===== config.mk =====
export PLATFORM = ihp-sg13g2
export DESIGN_NAME = seg7_scan_capture
export DESIGN_NICKNAME = d
export VERILOG_FILES = /design/src/rtl/seg7_scan_capture.sv
export SDC_FILE = /design/constraint.sdc
export NUM_CORES = 1
export LEC_CHECK = 0
export ABC_AREA = 1
export BUFFER_PORTS_ARGS = -buffer_cell sg13g2_buf_2
export CORE_MARGIN = 20
export CORE_UTILIZATION = 40
export DETAILED_ROUTE_END_ITERATION = 8
export GPL_ROUTABILITY_DRIVEN = 0
export PLACE_DENSITY = 0.63
export SYNTH_ARGS = -nofsm -noshare
export SYNTH_HDL_FRONTEND = slang
export SYNTH_SLANG_ARGS = --single-unit

===== constraint.sdc =====
create_clock -name clk_in -period 1.48 [get_ports clk_in]
set_input_delay 0.148 -clock clk_in [delete_from_list [all_inputs] [get_ports clk_in]]
set_output_delay 0.148 -clock clk_in [all_outputs]
set_load 0.01 [all_outputs]

===== src/rtl/seg7_scan_capture.sv =====
// seg7_scan_capture: rebuilds BCD digits from a scanned, active-low 7-segment bus.
// Define SEG7_HEX_DECODE_EN to also accept the hex letter patterns A-F.
module seg7_scan_capture #(
  parameter int NUM_DIGITS    = 4,
  parameter int STABLE_CYCLES = 16
) (
  input  logic                    clk_in,
  input  logic                    reset,
  input  logic                    enable,
  input  logic [7:0]              an,
  input  logic [6:0]              seg,
  output logic [4*NUM_DIGITS-1:0] digits,
  output logic [NUM_DIGITS-1:0]   digit_valid,
  output logic                    frame_done,
  output logic                    err_pattern,
  output logic                    err_anode
);

  localparam int                    CW       = $clog2(STABLE_CYCLES + 1);
  localparam logic [CW-1:0]         CNT_MAX  = CW'(STABLE_CYCLES);
  localparam logic [7:0]            ALLOWED  = 8'((1 << NUM_DIGITS) - 1);
  localparam logic [NUM_DIGITS-1:0] ALL_SEEN = '1;

  typedef enum logic [1:0] {IDLE, SETTLE, HOLD} state_t;

  state_t                  state_q, state_d;
  logic [7:0]              an_q, lat_an_q, lat_an_d;
  logic [6:0]              seg_q, lat_seg_q, lat_seg_d;
  logic [CW-1:0]           count_q, count_d;
  logic [4*NUM_DIGITS-1:0] digits_q, digits_d;
  logic [NUM_DIGITS-1:0]   valid_q, valid_d;
  logic [NUM_DIGITS-1:0]   seen_q, seen_d;
  logic                    frame_done_q, frame_done_d;
  logic                    err_pattern_q, err_pattern_d;
  logic                    err_anode_q, err_anode_d;
  logic                    bad_prev_q, bad_prev_d;

  logic [7:0] an_low;
  logic       any_low, one_low, bus_bad, bus_same, accept;
  logic       dec_ok;
  logic [3:0] dec_val;

  // A valid select is exactly one low anode inside the configured digit range.
  always_comb begin
    an_low   = ~an_q;
    any_low  = |an_low;
    one_low  = any_low && ((an_low & (an_low - 8'd1)) == 8'd0);
    bus_bad  = any_low && !(one_low && ((an_low & ~ALLOWED) == 8'd0));
    bus_same = (an_q == lat_an_q) && (seg_q == lat_seg_q);
  end

  always_comb begin
    dec_ok  = 1'b1;
    dec_val = 4'h0;
    case (lat_seg_q)
      7'b0000001: dec_val = 4'h0;
      7'b1001111: dec_val = 4'h1;
      7'b0010010: dec_val = 4'h2;
      7'b0000110: dec_val = 4'h3;
      7'b1001100: dec_val = 4'h4;
      7'b0100100: dec_val = 4'h5;
      7'b0100000: dec_val = 4'h6;
      7'b0001111: dec_val = 4'h7;
      7'b0000000: dec_val = 4'h8;
      7'b0000100: dec_val = 4'h9;
`ifdef SEG7_HEX_DECODE_EN
      7'b0001000: dec_val = 4'hA;
      7'b1100000: dec_val = 4'hB;
      7'b0110001: dec_val = 4'hC;
      7'b1000010: dec_val = 4'hD;
      7'b0110000: dec_val = 4'hE;
      7'b0111000: dec_val = 4'hF;
`endif
      default:    dec_ok  = 1'b0;
    endcase
  end

  always_comb begin
    state_d       = state_q;
    count_d       = count_q;
    lat_an_d      = lat_an_q;
    lat_seg_d     = lat_seg_q;
    digits_d      = digits_q;
    valid_d       = valid_q;
    seen_d        = seen_q;
    frame_done_d  = 1'b0;
    err_pattern_d = 1'b0;
    err_anode_d   = 1'b0;
    bad_prev_d    = bus_bad;
    accept        = 1'b0;

    if (!enable) begin
      state_d = IDLE;
      count_d = '0;
    end else begin
      if (seen_q == ALL_SEEN) begin
        frame_done_d = 1'b1;
        seen_d       = '0;
      end
      if (bus_bad) begin
        err_anode_d = !bad_prev_q;
        state_d     = IDLE;
        count_d     = '0;
      end else begin
        case (state_q)
          IDLE: begin
            if (any_low) begin
              state_d   = SETTLE;
              count_d   = CW'(1);
              lat_an_d  = an_q;
              lat_seg_d = seg_q;
            end
          end
          SETTLE: begin
            if (!any_low) begin
              state_d = IDLE;
              count_d = '0;
            end else if (bus_same) begin
              if (count_q >= CNT_MAX - CW'(1)) begin
                accept  = 1'b1;
                state_d = HOLD;
                count_d = CNT_MAX;
              end else begin
                count_d = count_q + CW'(1);
              end
            end else begin
              count_d   = CW'(1);
              lat_an_d  = an_q;
              lat_seg_d = seg_q;
            end
          end
          HOLD: begin
            if (!any_low) begin
              state_d = IDLE;
              count_d = '0;
            end else if (!bus_same) begin
              state_d   = SETTLE;
              count_d   = CW'(1);
              lat_an_d  = an_q;
              lat_seg_d = seg_q;
            end
          end
          default: begin
            state_d = IDLE;
            count_d = '0;
          end
        endcase
      end

      // The seen bit of a digit accepted on the frame edge survives the clear.
      if (accept) begin
        if (dec_ok) begin
          for (int k = 0; k < NUM_DIGITS; k++) begin
            if (!lat_an_q[k]) begin
              digits_d[4*k +: 4] = dec_val;
              valid_d[k]         = 1'b1;
              seen_d[k]          = 1'b1;
            end
          end
        end else begin
          err_pattern_d = 1'b1;
        end
      end
    end
  end

  always_ff @(posedge clk_in) begin
    if (reset) begin
      an_q          <= '1;
      seg_q         <= '1;
      state_q       <= IDLE;
      count_q       <= '0;
      lat_an_q      <= '1;
      lat_seg_q     <= '1;
      digits_q      <= '0;
      valid_q       <= '0;
      seen_q        <= '0;
      frame_done_q  <= 1'b0;
      err_pattern_q <= 1'b0;
      err_anode_q   <= 1'b0;
      bad_prev_q    <= 1'b0;
    end else begin
      an_q          <= an;
      seg_q         <= seg;
      state_q       <= state_d;
      count_q       <= count_d;
      lat_an_q      <= lat_an_d;
      lat_seg_q     <= lat_seg_d;
      digits_q      <= digits_d;
      valid_q       <= valid_d;
      seen_q        <= seen_d;
      frame_done_q  <= frame_done_d;
      err_pattern_q <= err_pattern_d;
      err_anode_q   <= err_anode_d;
      bad_prev_q    <= bad_prev_d;
    end
  end

  assign digits      = digits_q;
  assign digit_valid = valid_q;
  assign frame_done  = frame_done_q;
  assign err_pattern = err_pattern_q;
  assign err_anode   = err_anode_q;

endmodule


===== ihp-sg13g2_excerpts/config.mk =====
# Some lines of ihp-sg13g2/config.mk
# The design's config.mk overrides what is set with ?=.
export DONT_USE_CELLS += \
sg13g2_lgcp_1 \
sg13g2_sighold \
sg13g2_slgcp_1 \
sg13g2_dfrbp_2
export MIN_ROUTING_LAYER    ?= Metal2
export MAX_ROUTING_LAYER    ?= Metal5

===== ihp-sg13g2_excerpts/tech.lef =====
# Some lines of ihp-sg13g2/lef/sg13g2_tech.lef
LAYER Metal2
  TYPE ROUTING ;
  DIRECTION VERTICAL ;
  PITCH 0.48 ;
  WIDTH 0.20 ;
END Metal2
LAYER Metal3
  TYPE ROUTING ;
  DIRECTION HORIZONTAL ;
  PITCH 0.42 ;
  WIDTH 0.20 ;
END Metal3
LAYER Metal4
  TYPE ROUTING ;
  DIRECTION VERTICAL ;
  PITCH 0.48 ;
  WIDTH 0.20 ;
END Metal4
LAYER Metal5
  TYPE ROUTING ;
  DIRECTION HORIZONTAL ;
  PITCH 0.42 ;
  WIDTH 0.20 ;
END Metal5
# Some lines of ihp-sg13g2/lef/sg13g2_stdcell.lef
SITE CoreSite
  CLASS CORE ;
  SIZE 0.48 BY 3.78 ;
END CoreSite

===== ihp-sg13g2_excerpts/setRC.tcl =====
# Some lines of ihp-sg13g2/setRC.tcl
# kohm/um and pF/um, for estimates until the routed wires are extracted.
set_layer_rc -layer Metal2 -resistance 2.53519E-03 -capacitance 1.69121E-04
set_layer_rc -layer Metal3 -resistance 1.54329E-03 -capacitance 1.82832E-04
set_layer_rc -layer Metal4 -resistance 6.31424E-04 -capacitance 1.66454E-04
set_layer_rc -layer Metal5 -resistance 6.84051E-04 -capacitance 8.57431E-05
set_wire_rc -signal -resistance 2.07259E-03 -capacitance 1.73072E-04
set_wire_rc -clock -resistance 2.48603E-03 -capacitance 1.44812E-04

===== ihp-sg13g2_excerpts/cells.lib =====
/* Excerpt of the cell library that the flow read, with its values unchanged. Cells: for some kinds
   of gate, the type with the most total area after synthesis (run 1). Some cells of the worst setup
   path after synthesis (run 1) are included. Delay tables are given for some arcs of that path, cut
   to the rows and columns near its slews and loads. Where several tables fit an arc's edges, the
   slowest sets its delay; tables that set no delay on this path are left out. The other tables are
   samples, cut to their first index points. Everything else is left out. */
/* ihp-sg13g2/lib/sg13g2_stdcell_typ_1p20V_25C.lib */
library (sg13g2_stdcell_typ_1p20V_25C) {
  delay_model : table_lookup;
  capacitive_load_unit (1,pf);
  leakage_power_unit : "1pW";
  time_unit : "1ns";
  voltage_unit : "1V";
  nom_temperature : 25;
  nom_voltage : 1.2;
  operating_conditions (sg13g2_stdcell_typ_1p20V_25C) {
    process : 1;
    temperature : 25;
    voltage : 1.2;
  }
  lu_table_template (TIMING_DELAY_7x7ds1) {
    variable_1 : input_net_transition;
    variable_2 : total_output_net_capacitance;
  }
  power_lut_template (passive_POWER_7x1ds1) {
    variable_1 : input_transition_time;
  }
  cell (sg13g2_a21oi_1) {
    area : 9.072;
    cell_leakage_power : 114.477;
    pin (Y) {
      direction : "output";
      function : "!((A1*A2)+B1)";
    }
    pin (A1) {
      direction : "input";
      capacitance : 0.00301392;
    }
    pin (A2) {
      direction : "input";
      capacitance : 0.00304949;
    }
    pin (B1) {
      direction : "input";
      capacitance : 0.00287829;
    }
  }
  cell (sg13g2_buf_8) {
    area : 23.5872;
    pin (X) {
      direction : "output";
      function : "A";
      timing () {
        related_pin : "A";
        timing_sense : positive_unate;
        timing_type : combinational;
        cell_rise (TIMING_DELAY_7x7ds1) {
          index_1 ("0.174, 0.3294");
          index_2 ("0.001, 0.1872, 0.312");
          values ( \
            "0.118276, 0.194256, 0.23788", \
            "0.153844, 0.234287, 0.277558" \
          );
        }
      }
    }
    pin (A) {
      direction : "input";
      capacitance : 0.00856578;
    }
  }
  cell (sg13g2_dfrbpq_1) {
    area : 48.9888;
    cell_leakage_power : 510.516;
    pin (Q) {
      direction : "output";
      function : "IQ";
      timing () {
        related_pin : "CLK";
        timing_sense : non_unate;
        timing_type : rising_edge;
        cell_rise (TIMING_DELAY_7x7ds1) {
          index_1 ("0.0186, 0.0966");
          index_2 ("0.001, 0.0234");
          values ( \
            "0.156312, 0.221556", \
            "0.193883, 0.259702" \
          );
        }
      }
    }
    pin (CLK) {
      direction : "input";
      capacitance : 0.00276968;
      internal_power () {
        rise_power (passive_POWER_7x1ds1) {
          index_1 ("0.0186, 0.0966, 0.174");
          values ( \
            "0.0110468, 0.0106605, 0.0106869" \
          );
        }
      }
    }
    pin (D) {
      direction : "input";
      capacitance : 0.00141962;
    }
    pin (RESET_B) {
      direction : "input";
      capacitance : 0.00508666;
    }
    ff (IQ,IQN) {
      clear : "RESET_B'";
      clocked_on : "CLK";
      next_state : "D";
    }
  }
  cell (sg13g2_nand2_1) {
    area : 7.2576;
    cell_leakage_power : 81.2456;
    pin (Y) {
      direction : "output";
      function : "!(A*B)";
      timing () {
        related_pin : "A";
        timing_sense : negative_unate;
        timing_type : combinational;
        cell_fall (TIMING_DELAY_7x7ds1) {
          index_1 ("0.0186, 0.0966, 0.174");
          index_2 ("0.001, 0.0234");
          values ( \
            "0.0301493, 0.124142", \
            "0.0529312, 0.165599", \
            "0.0657727, 0.201198" \
          );
        }
      }
    }
    pin (A) {
      direction : "input";
      capacitance : 0.00288593;
    }
    pin (B) {
      direction : "input";
      capacitance : 0.00297812;
    }
  }
  cell (sg13g2_nor2_1) {
    area : 7.2576;
    cell_leakage_power : 82.9235;
    pin (Y) {
      direction : "output";
      function : "!(A+B)";
      timing () {
        related_pin : "A";
        timing_sense : negative_unate;
        timing_type : combinational;
        cell_rise (TIMING_DELAY_7x7ds1) {
          index_1 ("0.0186, 0.0966, 0.174");
          index_2 ("0.001, 0.0234, 0.039");
          values ( \
            "0.0419479, 0.172917, 0.262696", \
            "0.0656106, 0.20404, 0.294121", \
            "0.078468, 0.231196, 0.322426" \
          );
        }
      }
    }
    pin (A) {
      direction : "input";
      capacitance : 0.00304068;
    }
    pin (B) {
      direction : "input";
      capacitance : 0.00291906;
    }
  }
  cell (sg13g2_xnor2_1) {
    area : 14.5152;
    cell_leakage_power : 194.767;
    pin (Y) {
      direction : "output";
      function : "!(A^B)";
      timing () {
        related_pin : "A";
        timing_sense : positive_unate;
        timing_type : combinational;
        when : "B";
        cell_rise (TIMING_DELAY_7x7ds1) {
          index_1 ("0.0186, 0.0966");
          index_2 ("0.001, 0.0234");
          values ( \
            "0.0729248, 0.140903", \
            "0.10391, 0.172873" \
          );
        }
      }
    }
    pin (A) {
      direction : "input";
      capacitance : 0.00562179;
    }
    pin (B) {
      direction : "input";
      capacitance : 0.00508831;
    }
  }
}

# After elaboration in Yosys (flattened, before gate mapping)

Index checks and enable logic that the tools add are counted.
Widths: inputs -> output; s select.

Flip-flop bits (word level): 65
Input port bits: 18
Output and inout port bits: 23
Logic and storage cells: 115

Add/sub/neg operators: 2
Order comparisons: 1
Equal/unequal tests: 20
Multiplexer cells: 39
Bitwise operators: 9
Reduce and logical (&&, ||, !) cells: 25

Operator list:

| cell                | number |
|---|---|
| $pmux 4 s9          | 1 |
| $mux 5              | 6 |
| $mux 8              | 3 |
| $mux 7              | 3 |
| $reduce_and 4->1    | 5 |
| $logic_not 8->1     | 2 |
| $pmux 8 s2          | 1 |
| $pmux 5 s3          | 1 |
| $eq 7x3->1 const B  | 2 |
| $eq 7x6->1 const B  | 2 |
| $eq 7x7->1 const B  | 2 |
| $pmux 7 s2          | 1 |
| $mux 1              | 13 |
| $mux 2              | 6 |
| $mux 4              | 3 |
| $reduce_or 10->1    | 1 |
| $ne 3x3->1 const B  | 3 |
| $reduce_or 3->1     | 3 |
| $and 8x8->8         | 1 |
| $eq 8x8->1          | 1 |
| $not 8->8           | 1 |
| $reduce_or 8->1     | 1 |
| $sub 8x1->8 const B | 1 |
| $eq 7x1->1 const B  | 1 |
| other kinds (20)    | 32 |

# Depth between registers and ports, before layout

Gate-level depths: netlist (run 1).

Depth after elaboration: 12
Gate-level depth with buffers: 12

# Worst setup path before layout (run 1)

No wires, ideal clock.

Path kind: register to register
From: reg lat_seg_q[6]
To: reg digits_q[4], in the netlist digits[4]
Data arrival time: 1.104 ns
Data required time: 1.360 ns
Setup slack: 0.255 ns
Stages on the path, launching flop included: 11
Period minus slack after synthesis: 1.225 ns
Cell sequence: dfrbpq_1 -> xnor2_1 -> nand2_1 -> nor2_2 -> nand2_1 -> nor2_2 -> nand2_2 -> nor3_2 -> buf_8 -> a21oi_1 -> nor2_1

Longest elaborated chain between the ends: 8
Elaborated cells on any way between the ends: 21

RTL lines:

| what                              | line | source |
|---|---|---|
| start, declared                   | 28   | `logic [6:0] seg_q, lat_seg_q, lat_seg_d;` |
| start signal, assigned            | 188  | `lat_seg_q <= lat_seg_d;` |
| $eq 7x7->1                        | 49   | `bus_same = (an_q == lat_an_q) && (seg_q == lat_seg_q);` |
| $logic_and 1x1->1                 | 49   |  |
| $mux 1                            | 118  | `end else if (bus_same) begin` |
| $mux 1                            | 115  | `if (!any_low) begin` |
| $mux 1                            | 105  | `case (state_q)` |
| $mux 1                            | 100  | `if (bus_bad) begin` |
| $mux 1                            | 92   | `if (!enable) begin` |
| $reduce_and 4->1 (no source line) | --   |  |
| end signal, assigned              | 189  | `digits_q <= digits_d;` |
| end, declared                     | 30   | `logic [4*NUM_DIGITS-1:0] digits_q, digits_d;` |

Several ways; a longest one is shown, not always the timed one. The select of a mux whose other input is x is not followed.
A chain may end at the register's enable or synchronous reset.

# Final worst setup path (run 1)

From: reg seg_q[1]
To: reg digits_q[11], in the netlist digits[11]

Longest elaborated chain between the ends: 8

RTL lines:

| what                              | line | source |
|---|---|---|
| start, declared                   | 28   |  |
| start signal, assigned            | 184  | `seg_q <= seg;` |
| $eq 7x7->1                        | 49   |  |
| $logic_and 1x1->1                 | 49   |  |
| $mux 1                            | 118  |  |
| $mux 1                            | 115  |  |
| $mux 1                            | 105  |  |
| $mux 1                            | 100  |  |
| $mux 1                            | 92   |  |
| $reduce_and 4->1 (no source line) | --   |  |

No other way between the ends. The select of a mux whose other input is x is not followed.

# The excerpt's cells in the synthesized netlist (run 1)

Instances and area:

| library cell     | number | area (µm²) |
|---|---|---|
| dfrbpq_1         | 65     | 3184.3 |
| nand2_1          | 63     | 457.2 |
| a21oi_1          | 43     | 390.1 |
| nor2_1           | 47     | 341.1 |
| xnor2_1          | 15     | 217.7 |
| buf_8            | 1      | 23.6 |
| other types (21) | 150    | 1324.5 |
| total            | 384    | 5938.5 |

# Worst setup path after synthesis (run 1), arc by arc

No wires, ideal clock.

Path kind: register to register
Clock arrival at the launching flip-flop: 0.0000 ns

Arc by arc:

| library cell | arc      | transitions  | slew at the input (ns) | fanout | load (pF) | cell delay (ns) | output arrival (ns) |
|---|---|---|---|---|---|---|---|
| dfrbpq_1     | CLK to Q | rise to rise | 0.0000                 | 5      | 0.0204    | 0.2036          | 0.2036 |
| xnor2_1      | A to Y   | rise to rise | 0.0915                 | 1      | 0.0031    | 0.1083          | 0.3120 |
| nand2_1      | B to Y   | rise to fall | 0.0633                 | 1      | 0.0058    | 0.0708          | 0.3828 |
| nor2_2       | A to Y   | fall to rise | 0.0526                 | 1      | 0.0029    | 0.0556          | 0.4384 |
| nand2_1      | A to Y   | rise to fall | 0.0393                 | 1      | 0.0058    | 0.0576          | 0.4961 |
| nor2_2       | A to Y   | fall to rise | 0.0487                 | 5      | 0.0175    | 0.0998          | 0.5958 |
| nand2_2      | A to Y   | rise to fall | 0.0910                 | 5      | 0.0199    | 0.0967          | 0.6925 |
| nor3_2       | C to Y   | fall to rise | 0.0803                 | 6      | 0.0234    | 0.1685          | 0.8610 |
| buf_8        | A to X   | rise to rise | 0.1851                 | 10     | 0.0326    | 0.1338          | 0.9948 |
| a21oi_1      | A1 to Y  | rise to fall | 0.0371                 | 1      | 0.0031    | 0.0554          | 1.0502 |
| nor2_1       | A to Y   | fall to rise | 0.0506                 | 1      | 0.0014    | 0.0541          | 1.1043 |

Data arrival time: 1.1043 ns
Data required time: 1.3597 ns
Setup slack: 0.2554 ns

==> impl_metrics.env, run 1 <==
export IMPL_critPathTopFamily="simple AND/OR/NAND/NOR gates"
export IMPL_min_period_over_period_pct=94.2
export IMPL_switchingPower_mw=0.695
export IMPL_layout_nets=569
export IMPL_worstPathMaxFanout=4
export IMPL_maxClockFrequency_mhz=718
export IMPL_placeableCoreArea_sq_mm=0.0142
export IMPL_share_of_the_synthesized_area_in_the_top_cell_type_pct=53.6
export IMPL_failed_checks="fanout limit"
export IMPL_place_hpwl_mm=8.12
export IMPL_worst_ep_arrival_time_ns=1.62
export IMPL_critical_path_n_buffers_inverters=2
export IMPL_max_slew_worst_pin_slew_ns=0.216
export IMPL_worst_path_most_repeated_cell="sg13g2_nand2_2"
export IMPL_p_int_mw=3.31
export IMPL_postLayoutSetupSlackWorst_ns=0.0866
export IMPL_wirelength_mm=10.7
export IMPL_post_route_util_pct=55.0
export IMPL_design_die_area_sq_mm=0.0262
export IMPL_grt_util_all_layers_pct=5.81
export IMPL_worstSetupEndpoint="digits[11]"
export IMPL_vdd_ir_drop_max_mv=7.52
export IMPL_port_buffers=40
export IMPL_worstSetupStartpoint="seg_q[1]"
export IMPL_total_power_mw=4.01
export IMPL_power_frac_seq_pct=59.4
export IMPL_share_clk_of_total_power_pct=34.3
export IMPL_final_setup_tns_ns=0
export IMPL_number_of_cells_in_the_design_after_placement=506
export IMPL_initial_core_util_pct=41.7
export IMPL_hold_class="input pin to flop"
export IMPL_route_vias_total=2836
export IMPL_worstSetupEndpointType="flop"
export IMPL_grt_antenna_before_repair=0
export IMPL_final_clock_skew_ns=0.00728
export IMPL_wl_metal4_um=138
export IMPL_grt_util_metal3_pct=8.67
export IMPL_first_iter_violations=116
export IMPL_crit_reg2reg_launch="seg_q[1]"
export IMPL_avgViaCountPerCell=5.03
export IMPL_status="finished with violations"
export IMPL_grt_overflow_total=0
export IMPL_cp_cell_sequence="xnor2_1 > nand2_2 > nor2_2 > nand2_2 > nor2_2 > nand2_2 > nor3_2 > buf_2 > buf_1 > nand3_1 > nor2b_1"
export IMPL_cell_at_the_root_of_the_clock_tree="sg13g2_buf_4"
export IMPL_postSynthCellCount=384
export IMPL_worstPathRequired_ns=1.70
export IMPL_number_of_global_route_vias_before_repair=2840
export IMPL_cts_tree="built"
export IMPL_cp_depth=11
export IMPL_diodes=0
export IMPL_largest_incremental_delay_on_the_critical_path_ns=0.19
export IMPL_use_metal2_pct=15.4
export IMPL_groute_layer_metal4_usage_pct=0
export IMPL_post_route_cell_area_sq_mm=0.00783
export IMPL_metal3_length_mm=4.35
export IMPL_cts_made_buffers=17
export IMPL_hold_viol=0
export IMPL_pre_cts_slack_ns=0.0540
export IMPL_synthesis_area_sq_mm=0.00594
export IMPL_final_layout_size_suffix_gt1_share_pct=19.7
export IMPL_cts_path_max_buffers=2
export IMPL_ant_nets=0
export IMPL_post_synth_most_frequent_cells="65 x sg13g2_dfrbpq_1, 63 x sg13g2_nand2_1, 47 x sg13g2_nor2_1"
export IMPL_synthesis_yosys_warnings=1
export IMPL_drt_pre_antenna_iters=4
export IMPL_clock_sink_count=65
export IMPL_yosys_most_used_dff="sg13g2_dfrbpq_1"
export IMPL_worst_r2r_cell_count=11
export IMPL_ys_top_cells_by_area="sg13g2_dfrbpq_1 54%, sg13g2_nand2_1 7.7%, sg13g2_a21oi_1 6.6%, sg13g2_nor2_1 5.7%, sg13g2_xnor2_1 3.7%"
export IMPL_cpMaxStageDelayCell="sg13g2_dfrbpq_1"
export IMPL_yosysTopAreaCell="sg13g2_dfrbpq_1"
export IMPL_clk_insertion_delay_late_ns=0.34
export IMPL_routedWlPerCell_um=19.0
export IMPL_setup_viol=0
export IMPL_p_sw_share_pct=17.3
export IMPL_leakagePower_nw=439
export IMPL_grt_first_pass_wirelength_mm=17.4
export IMPL_critical_path_startpoint_type="flop"
export IMPL_die_outline_height_um=162
export IMPL_grt_busiest_layer="Metal2"
export IMPL_final_period_minus_worst_setup_slack_ns=1.39
export IMPL_pin_count=41
export IMPL_fanout_violations=1
export IMPL_ctsHtreeMaxLevel=4
export IMPL_syn_mean_instance_area_sq_um=15.5
export IMPL_instances_no_fill=564
export IMPL_metal2Wirelength_mm=6.22
export IMPL_width_of_the_chip_um=162
export IMPL_power_combinational_fraction_pct=6.3
export IMPL_maxCapViolCount=0
export IMPL_crit_reg2reg_capture="digits[11]"
export IMPL_cts_clk_slew_worst_paths_ns=0.03
export IMPL_rows=31
export IMPL_yosysMostFrequentCell="sg13g2_dfrbpq_1"
export IMPL_pwr_density_cell_mw_per_mm2=512
export IMPL_yosysUniqueCellTypes=27
export IMPL_largest_net_degree_at_the_start_of_global_routing=17
export IMPL_layout_area_overhead_vs_synth_pct=31.8
export IMPL_tap_cell_count=0
export IMPL_r2r_setup_slack_ns=0.09
export IMPL_yosysSeqAreaShare_pct=53.6
export IMPL_slew_limit_headroom_pct=91.4
export IMPL_critical_path_class="flop to flop"
export IMPL_ys_seq_elements=65
export IMPL_report_final_slew_viol_count=0
export IMPL_final_hold_worst_slack_ns=0.0365
export IMPL_placedInstanceArea_sq_mm=0.00691
export IMPL_drc_violations_left=0
## logic make-up (layout without fill, tap and decap cells)
kind of cell	count (synthesis)	in the layout	share of synthesized area (%)
AND/OR/NAND/NOR	190	190	27.1
AO/OA/AOI/OAI	59	59	9.13
buffers and inverters	50	166	5.41
flip-flops	65	65	53.6
XOR/XNOR	19	19	4.64
other	1	65	0.122
## sequential cells by signal (all words and copies together) (netlist names)
| register | flops |
|---|---|
| digits | 16 |
| an_q | 8 |
| lat_an_q | 8 |
| lat_seg_q | 7 |
| seg_q | 7 |
| count_q | 5 |
| digit_valid | 4 |
| seen_q | 4 |
| state_q | 2 |
| bad_prev_q | 1 |
| err_anode | 1 |
| err_pattern | 1 |
| frame_done | 1 |
## layout make-up
cell class                      instances  area [sq um]
Fill cell                             836          6400
Sequential cell                        65          3210
Multi-Input combinational cell        268          2470
Timing Repair Buffer                   95           991
Tie cell                               65           472
Clock buffer                           17           392
Inverter                               39           216
Clock inverter                         15          81.6
## placed cells by master, fill, tap and decap left out, types with 4 or more instances in the layout
cell type / instances
sg13g2_nand4_1: 14
sg13g2_buf_2: 46
sg13g2_nand3_1: 9
sg13g2_nand3b_1: 4
sg13g2_nor3_1: 8
sg13g2_nor2_2: 14
sg13g2_dlygate4sd3_1: 16
sg13g2_buf_1: 28
sg13g2_inv_1: 52
sg13g2_a21oi_1: 43
sg13g2_nor2_1: 40
sg13g2_dfrbpq_1: 51
sg13g2_o21ai_1: 14
sg13g2_xor2_1: 4
sg13g2_nand2_2: 9
sg13g2_tiehi: 65
sg13g2_xnor2_1: 15
sg13g2_nand2_1: 59
sg13g2_nand2b_1: 18
sg13g2_nor2b_1: 9
sg13g2_dfrbpq_2: 14
sg13g2_buf_8: 20
## worst reg2reg max path, stage delays in order, from the launching register on
cell,delay [ns]
sg13g2_dfrbpq_1,0.19
sg13g2_xnor2_1,0.17
sg13g2_nand2_2,0.08
sg13g2_nor2_2,0.06
sg13g2_nand2_2,0.06
sg13g2_nor2_2,0.08
sg13g2_nand2_2,0.10
sg13g2_nor3_2,0.18
sg13g2_buf_2,0.13
sg13g2_buf_1,0.09
sg13g2_nand3_1,0.07
sg13g2_nor2b_1,0.08
## how the worst min path moves through the flow
stage,start,end,cells after the start
global route,enable,frame_done,3
CTS,enable,frame_done,3
finish,enable,frame_done,3
floorplan,bad_prev_q,err_anode,1
detailed placement,bad_prev_q,err_anode,1
global placement,bad_prev_q,err_anode,1
## metal layers
metal | up-vias | share of wire, %
Metal2 | 1222 | 58
Metal1 | 1571 | -
Metal3 | 41 | 41
Metal4 | 2 | 1.3
Metal5 | - | 0.23
## power by group through the flow
stage | Combinational (mW) | Clock, mW | Sequential (mW)
after CTS | 0.240 | 1.41 | 2.37
after floorplan | 0.153 | 0 | 2.39
after global placement | 0.210 | 0 | 2.39
after global routing | 0.286 | 1.49 | 2.38
final | 0.255 | 1.37 | 2.38
after detailed placement | 0.214 | 0 | 2.39
## repair_timing
| item | CTS | global route |
|---|---|---|
| hold buffers | 16 | 0 |
| gates resized for setup | 0 | 31 |
| setup endpoints to repair | 0 | 32 |
| setup buffers | 0 | 10 |
| hold endpoints to repair | 18 | 0 |
Power figures use the tool's default switching activity.
==> inputs of run 2 (changes only) <==
ABC_AREA = unset   (was 1)
==> run 2 against run 1 <==
  * The run still ends with fanout limit unresolved
  * Via count down 5.2%
  * Hold slack improved by 0.029 ns
  * Global-route usage is 0.19 points lower
  * Sequential share of layout area fell by 0.67 points
  * Final area is 1.1% higher
  * Largest power group unchanged
  * Highest routed layer unchanged
==> impl_metrics.env, run 2 <==
export IMPL_status="finished with violations"
export IMPL_failed_checks="fanout limit"
export IMPL_main_combinational_cell_family_by_area_after_synthesis="simple AND/OR/NAND/NOR gates"
export IMPL_critical_path_class="flop to flop"
export IMPL_wirelength_mm=10.6
export IMPL_yosysMostFrequentCell="sg13g2_dfrbpq_1"
export IMPL_synth_compound_area_share_pct=6.26
export IMPL_cpMaxStageDelayCell="sg13g2_or4_1"
export IMPL_ant_nets=0
export IMPL_yosysUniqueCellTypes=31
export IMPL_hold_class="input pin to flop"
export IMPL_cts_made_buffers=17
export IMPL_fanout_violations=1
export IMPL_clk_insertion_delay_late_ns=0.33
export IMPL_port_buffers=40
export IMPL_yosys_mux_area_fraction_pct=8.47
export IMPL_yosysTopAreaCell="sg13g2_dfrbpq_1"
export IMPL_layout_area_overhead_vs_synth_pct=32.0
export IMPL_design_die_area_sq_mm=0.0264
export IMPL_placeableCoreArea_sq_mm=0.0143
export IMPL_maxCapViolCount=0
export IMPL_grt_util_metal3_pct=8.70
export IMPL_ctsHtreeMaxLevel=4
export IMPL_final_layout_size_suffix_gt1_share_pct=16.2
export IMPL_synthesized_area_fraction_occupied_by_and_or_nand_nor_cells_pct=24.4
export IMPL_final_clock_skew_ns=0.00477
export IMPL_syn_mean_instance_area_sq_um=18.1
export IMPL_layout_nets=525
export IMPL_die_outline_height_um=162
export IMPL_ys_top_cells_by_area="sg13g2_dfrbpq_1 53%, sg13g2_mux2_1 8.5%, sg13g2_or2_1 5.3%, sg13g2_a21oi_1 3.6%, sg13g2_nor2b_1 3.3%"
export IMPL_grt_overflow_total=0
export IMPL_ys_seq_elements=65
export IMPL_wl_metal4_um=261
export IMPL_metal2Wirelength_mm=5.86
export IMPL_largest_incremental_delay_on_the_critical_path_ns=0.22
export IMPL_layout_common_cells="65 x sg13g2_tiehi, 61 x sg13g2_dfrbpq_1, 48 x sg13g2_buf_2"
export IMPL_critical_path_startpoint_type="flop"
export IMPL_route_vias_total=2688
export IMPL_area_sequential_sq_mm=0.00319
export IMPL_n_fill_cell=790
export IMPL_initial_core_util_pct=42.0
export IMPL_min_period_over_period_pct=97.7
export IMPL_yosys_most_used_dff="sg13g2_dfrbpq_1"
export IMPL_drc_violations_left=0
export IMPL_cts_path_max_buffers=2
export IMPL_post_synth_most_frequent_cells="65 x sg13g2_dfrbpq_1, 35 x sg13g2_or2_1, 28 x sg13g2_mux2_1"
export IMPL_unrepaired_setup_endpoints_after_global_routing="yes"
export IMPL_setup_viol=0
export IMPL_place_hpwl_mm=8.07
export IMPL_worstSetupEndpointType="flop"
export IMPL_worstPathMaxFanout=6
export IMPL_synth_xor_area_share_pct=3.87
export IMPL_synthesis_area_sq_mm=0.00600
export IMPL_slew_limit_headroom_pct=84.8
export IMPL_cp_cell_sequence="xor2_1 > nor4_2 > and4_1 > nand3_1 > buf_2 > or4_1 > buf_8 > mux2_1"
export IMPL_diodes=0
export IMPL_avgViaCountPerCell=5.17
export IMPL_final_period_minus_worst_setup_slack_ns=1.45
export IMPL_final_hold_worst_slack_ns=0.0655
export IMPL_grt_antenna_before_repair=0
export IMPL_metal3_length_mm=4.49
export IMPL_tap_cell_count=0
export IMPL_hold_viol=0
export IMPL_share_of_the_synthesized_area_in_the_top_cell_type_pct=53.1
export IMPL_drt_pre_antenna_iters=4
export IMPL_grt_busiest_layer="Metal2"
export IMPL_largest_net_degree_at_the_start_of_global_routing=17
export IMPL_vdd_ir_drop_max_mv=10.3
export IMPL_leakagePower_nw=445
export IMPL_mostFrequentLayoutCell="sg13g2_tiehi"
export IMPL_first_iter_violations=144
export IMPL_groute_layer_metal4_usage_pct=0.0696
export IMPL_use_metal2_pct=14.4
export IMPL_width_of_the_chip_um=162
export IMPL_routedWlPerCell_um=20.4
export IMPL_postSynthCellCount=332
export IMPL_maxClockFrequency_mhz=692
export IMPL_pin_count=41
export IMPL_critical_path_n_buffers_inverters=2
export IMPL_critPathTopFamily="simple AND/OR/NAND/NOR gates"
export IMPL_worstPathRequired_ns=1.69
export IMPL_multi_input_area_sq_mm=0.00261
export IMPL_cts_clk_slew_worst_paths_ns=0.03
export IMPL_pwr_density_cell_mw_per_mm2=493
export IMPL_max_slew_worst_pin_slew_ns=0.380
export IMPL_report_final_slew_viol_count=0
export IMPL_rows=31
export IMPL_cell_at_the_root_of_the_clock_tree="sg13g2_buf_4"
export IMPL_cts_tree="built"
export IMPL_final_setup_tns_ns=0
export IMPL_grt_first_pass_wirelength_mm=16.5
export IMPL_number_of_global_route_vias_before_repair=2661
export IMPL_yosysSeqAreaShare_pct=53.1
export IMPL_largest_reg_flops=16
export IMPL_grt_util_all_layers_pct=5.63
export IMPL_worst_ep_arrival_time_ns=1.66
export IMPL_synthesis_yosys_warnings=1
export IMPL_clock_sink_count=65
-- run 2: path summary, 6_finish.rpt --
| check | from | endpoint | slack (ns) | depth (start not counted) |
|---|---|---|---|---|
| setup / recovery | lat_seg_q[2] | digits[14] | 0.03 | 8 |
| hold / removal | enable | err_anode | 0.07 | 3 |
| setup reg to reg | lat_seg_q[2] | digits[14] | 0.03 | 8 |
| hold reg to reg | digit_valid[1] | digit_valid[1] | 0.29 | 2 |
-- run 2: final cells by class --
cell class | count | share of cell area, %
clock buffer | 17 | 4.95
timing repair buffer | 109 | 14.1
sequential | 65 | 40.3
tie | 65 | 5.96
inverter | 10 | 0.688
multi-input combinational | 239 | 33.0
clock inverter | 15 | 1.03
-- run 2: layer usage --
metal	share of wire (%)	vias to the layer above
Metal1	-	1478
Metal2	55	1163
Metal3	42	44
Metal4	2.5	3
Metal5	0.20	-
-- run 2: per-stage QoR --
stage	utilization, %	area [sq um]	power, mW	instances	worst slack [ns]
3_3_place_gp	49.0	7000	2.52	458	-0.00610
3_5_place_dp	49.0	7000	2.52	458	-0.0329
6_report	55.4	7910	3.90	520	0.0341
4_1_cts	54.3	7750	3.93	507	0.00196
2_1_floorplan	-	6460	2.47	396	0.0299
5_1_grt	55.4	7910	4.04	520	-0.0237
-- run 2: where the power goes --
group	switching [mW]	internal (mW)	total, mW
Combinational	0.0988	0.0999	0.199
Clock	0.521	0.844	1.37
Sequential	0.0153	2.32	2.34
-- run 2: cells by family (layout without fill, tap and decap cells) --
logic type | Yosys count | count (layout)
AOI/OAI and AO/OA | 40 | 40
buffers and inverters | 27 | 151
xor gates and xnor gates | 16 | 16
and+or+nand+nor | 155 | 155
muxes | 28 | 28
DFF | 65 | 65
other | 1 | 65
-- run 2: repair_timing --
item / CTS / global route
hold endpoints to repair: 15 / 2
hold buffers: 15 / 1
resized for setup: 2 / 12
setup endpoints to repair: 17 / 39
setup buffers: 2 / 12
pin swaps: 4 / 14
-- run 2: worst min-delay path, delay by kind of cell --
family                 cells  cell delay (ns)
buffers and inverters      1             0.08
AND/OR/NAND/NOR            2             0.13
==> inputs of run 3 (changes only) <==
BUFFER_PORTS_ARGS = unset   (was -buffer_cell sg13g2_buf_2)
DONT_BUFFER_PORTS = 1   (was unset)
PLACE_DENSITY = 0.6   (was 0.63)
==> run 3 against run 2 <==
  * The run still ends with fanout limit unresolved
  * Sequential power barely moved
  * Core utilization fell by 2.6 points
  * Hold slack got worse by 0.058 ns
  * Die area did not move
  * Register-to-register slack barely moved
  * Critical endpoint is now digits[11]
  * Largest power group unchanged
  * Highest routed layer is now Metal4
==> impl_metrics.env, run 3 (synthesized netlist as in run 2, its figures left out) <==
export IMPL_status="finished with violations"
export IMPL_failed_checks="fanout limit"
export IMPL_final_layout_size_suffix_gt1_share_pct=8.81
export IMPL_slew_limit_headroom_pct=89.9
export IMPL_report_final_slew_viol_count=0
export IMPL_design_die_area_sq_mm=0.0264
export IMPL_number_of_cells_in_the_design_after_placement=410
export IMPL_grt_overflow_total=0
export IMPL_hold_viol=0
export IMPL_placeableCoreArea_sq_mm=0.0143
export IMPL_avgViaCountPerCell=5.28
export IMPL_clk_insertion_delay_late_ns=0.34
export IMPL_route_vias_total=2517
export IMPL_worstSetupStartpoint="lat_seg_q[2]"
export IMPL_cts_path_max_buffers=2
export IMPL_critical_path_class="flop to flop"
export IMPL_hold_class="input pin to flop"
export IMPL_grt_first_pass_wirelength_mm=17.1
export IMPL_maxClockFrequency_mhz=692
export IMPL_die_outline_height_um=162
export IMPL_critical_path_startpoint_type="flop"
export IMPL_number_of_global_route_vias_before_repair=2607
export IMPL_grt_antenna_before_repair=0
export IMPL_vdd_ir_drop_max_mv=5.94
export IMPL_pwr_density_cell_mw_per_mm2=516
export IMPL_cts_clk_slew_worst_paths_ns=0.03
export IMPL_worstPathRequired_ns=1.70
export IMPL_layout_common_cells="65 x sg13g2_tiehi, 62 x sg13g2_dfrbpq_1, 36 x sg13g2_buf_1"
export IMPL_wirelength_mm=11.0
export IMPL_port_buffers=0
export IMPL_setup_viol=0
export IMPL_instances_no_fill=477
export IMPL_routedWlPerCell_um=23.0
export IMPL_worstPathMaxFanout=6
export IMPL_leakagePower_nw=457
export IMPL_ant_nets=0
export IMPL_cts_made_buffers=17
export IMPL_grt_util_all_layers_pct=5.84
export IMPL_width_of_the_chip_um=162
export IMPL_worst_hold_startpoint="reset"
export IMPL_unrepaired_setup_endpoints_after_global_routing="yes"
export IMPL_mostFrequentLayoutCell="sg13g2_tiehi"
export IMPL_largest_reg_flops=16
export IMPL_diodes=0
export IMPL_tap_cell_count=0
export IMPL_r2r_setup_slack_ns=0.03
export IMPL_final_setup_tns_ns=0
export IMPL_cts_tree="built"
export IMPL_worst_ep_arrival_time_ns=1.66
export IMPL_pin_count=41
export IMPL_place_hpwl_mm=7.79
export IMPL_first_iter_violations=129
export IMPL_maxCapViolCount=0
export IMPL_final_period_minus_worst_setup_slack_ns=1.45
export IMPL_final_clock_skew_ns=0.00544
export IMPL_layout_nets=482
export IMPL_max_slew_worst_pin_slew_ns=0.254
export IMPL_worstSetupEndpointType="flop"
export IMPL_crit_reg2reg_launch="lat_seg_q[2]"
export IMPL_layout_area_overhead_vs_synth_pct=25.8
export IMPL_postLayoutSetupSlackWorst_ns=0.0342
export IMPL_initial_core_util_pct=42.0
export IMPL_ctsHtreeMaxLevel=4
export IMPL_pre_cts_slack_ns=-0.0784
export IMPL_drc_violations_left=0
export IMPL_min_period_over_period_pct=97.7
export IMPL_largest_net_degree_at_the_start_of_global_routing=40
export IMPL_clock_sink_count=65
export IMPL_fanout_violations=1
export IMPL_cell_at_the_root_of_the_clock_tree="sg13g2_buf_4"
export IMPL_drt_pre_antenna_iters=4
export IMPL_rows=31
export IMPL_total_power_mw=3.89
==> run 3: changes by cell type in the layout (fill, tap and decap cells not counted), sizes merged <==
cell / before / now
dlygate4sd3: 16 / 18
buf: 110 / 65
==> run 3: area by class of cell <==
cell class              count  area, sq um
inverters                  10         54.4
fillers                   830         6740
flip-flops and latches     65         3190
multi-input cells         239         2610
clock buffers              17          392
repair buffers             66          742
clock inverters            15         81.6
tie cells                  65          472
==> run 3: power breakdown <==
part	switching (mW)	internal, mW
registers	0.0152	2.32
clock network	0.530	0.845
logic	0.0925	0.0895
total	0.638	3.26
==> run 3: metrics by stage <==
step | instance area [sq um] | hold slack (ns) | util, %
after detailed placement | 6550 | 0.227 | 45.8
after global routing | 7540 | 0.00745 | 52.8
after CTS | 7390 | 0.00997 | 51.7
after floorplan | 6460 | 0.253 | -
final | 7540 | 0.00709 | 52.8
after global placement | 6550 | 0.227 | 45.8
==> run 3: final timing paths <==
path	to	cells after the start
worst max register to register	digits[11]	9
worst min register to register	err_anode	2
worst min-delay path	count_q[4]	2
worst max-delay path	digits[11]	9
==> run 3: worst max-delay path, cell delays in order, from the launching register on <==
cell and delay (ns):
sg13g2_dfrbpq_2 0.20, sg13g2_buf_8 0.08, sg13g2_nor2b_2 0.11, sg13g2_nand3_1 0.11, sg13g2_o21ai_1 0.12, sg13g2_a221oi_1 0.14, sg13g2_buf_8 0.12, sg13g2_or4_1 0.22
sg13g2_buf_8 0.10, sg13g2_mux2_1 0.13
==> run 3: what timing repair did <==
item,in CTS,in global routing
gates resized for setup,6,6
hold buffers,18,0
gates cloned,0,0
endpoints found under the hold margin,40,0
pin swaps,8,12
setup buffers,3,8
endpoints found under the setup margin,21,38
==> run 3: per-layer routing <==
metal / GRT usage, % / vias up / routed length (um)
Metal1: - / 1392 / -
Metal2: 15.4 / 1090 / 6210
Metal5: 0 / - / 0
Metal3: 8.70 / 35 / 4610
Metal4: 0.0696 / 0 / 162
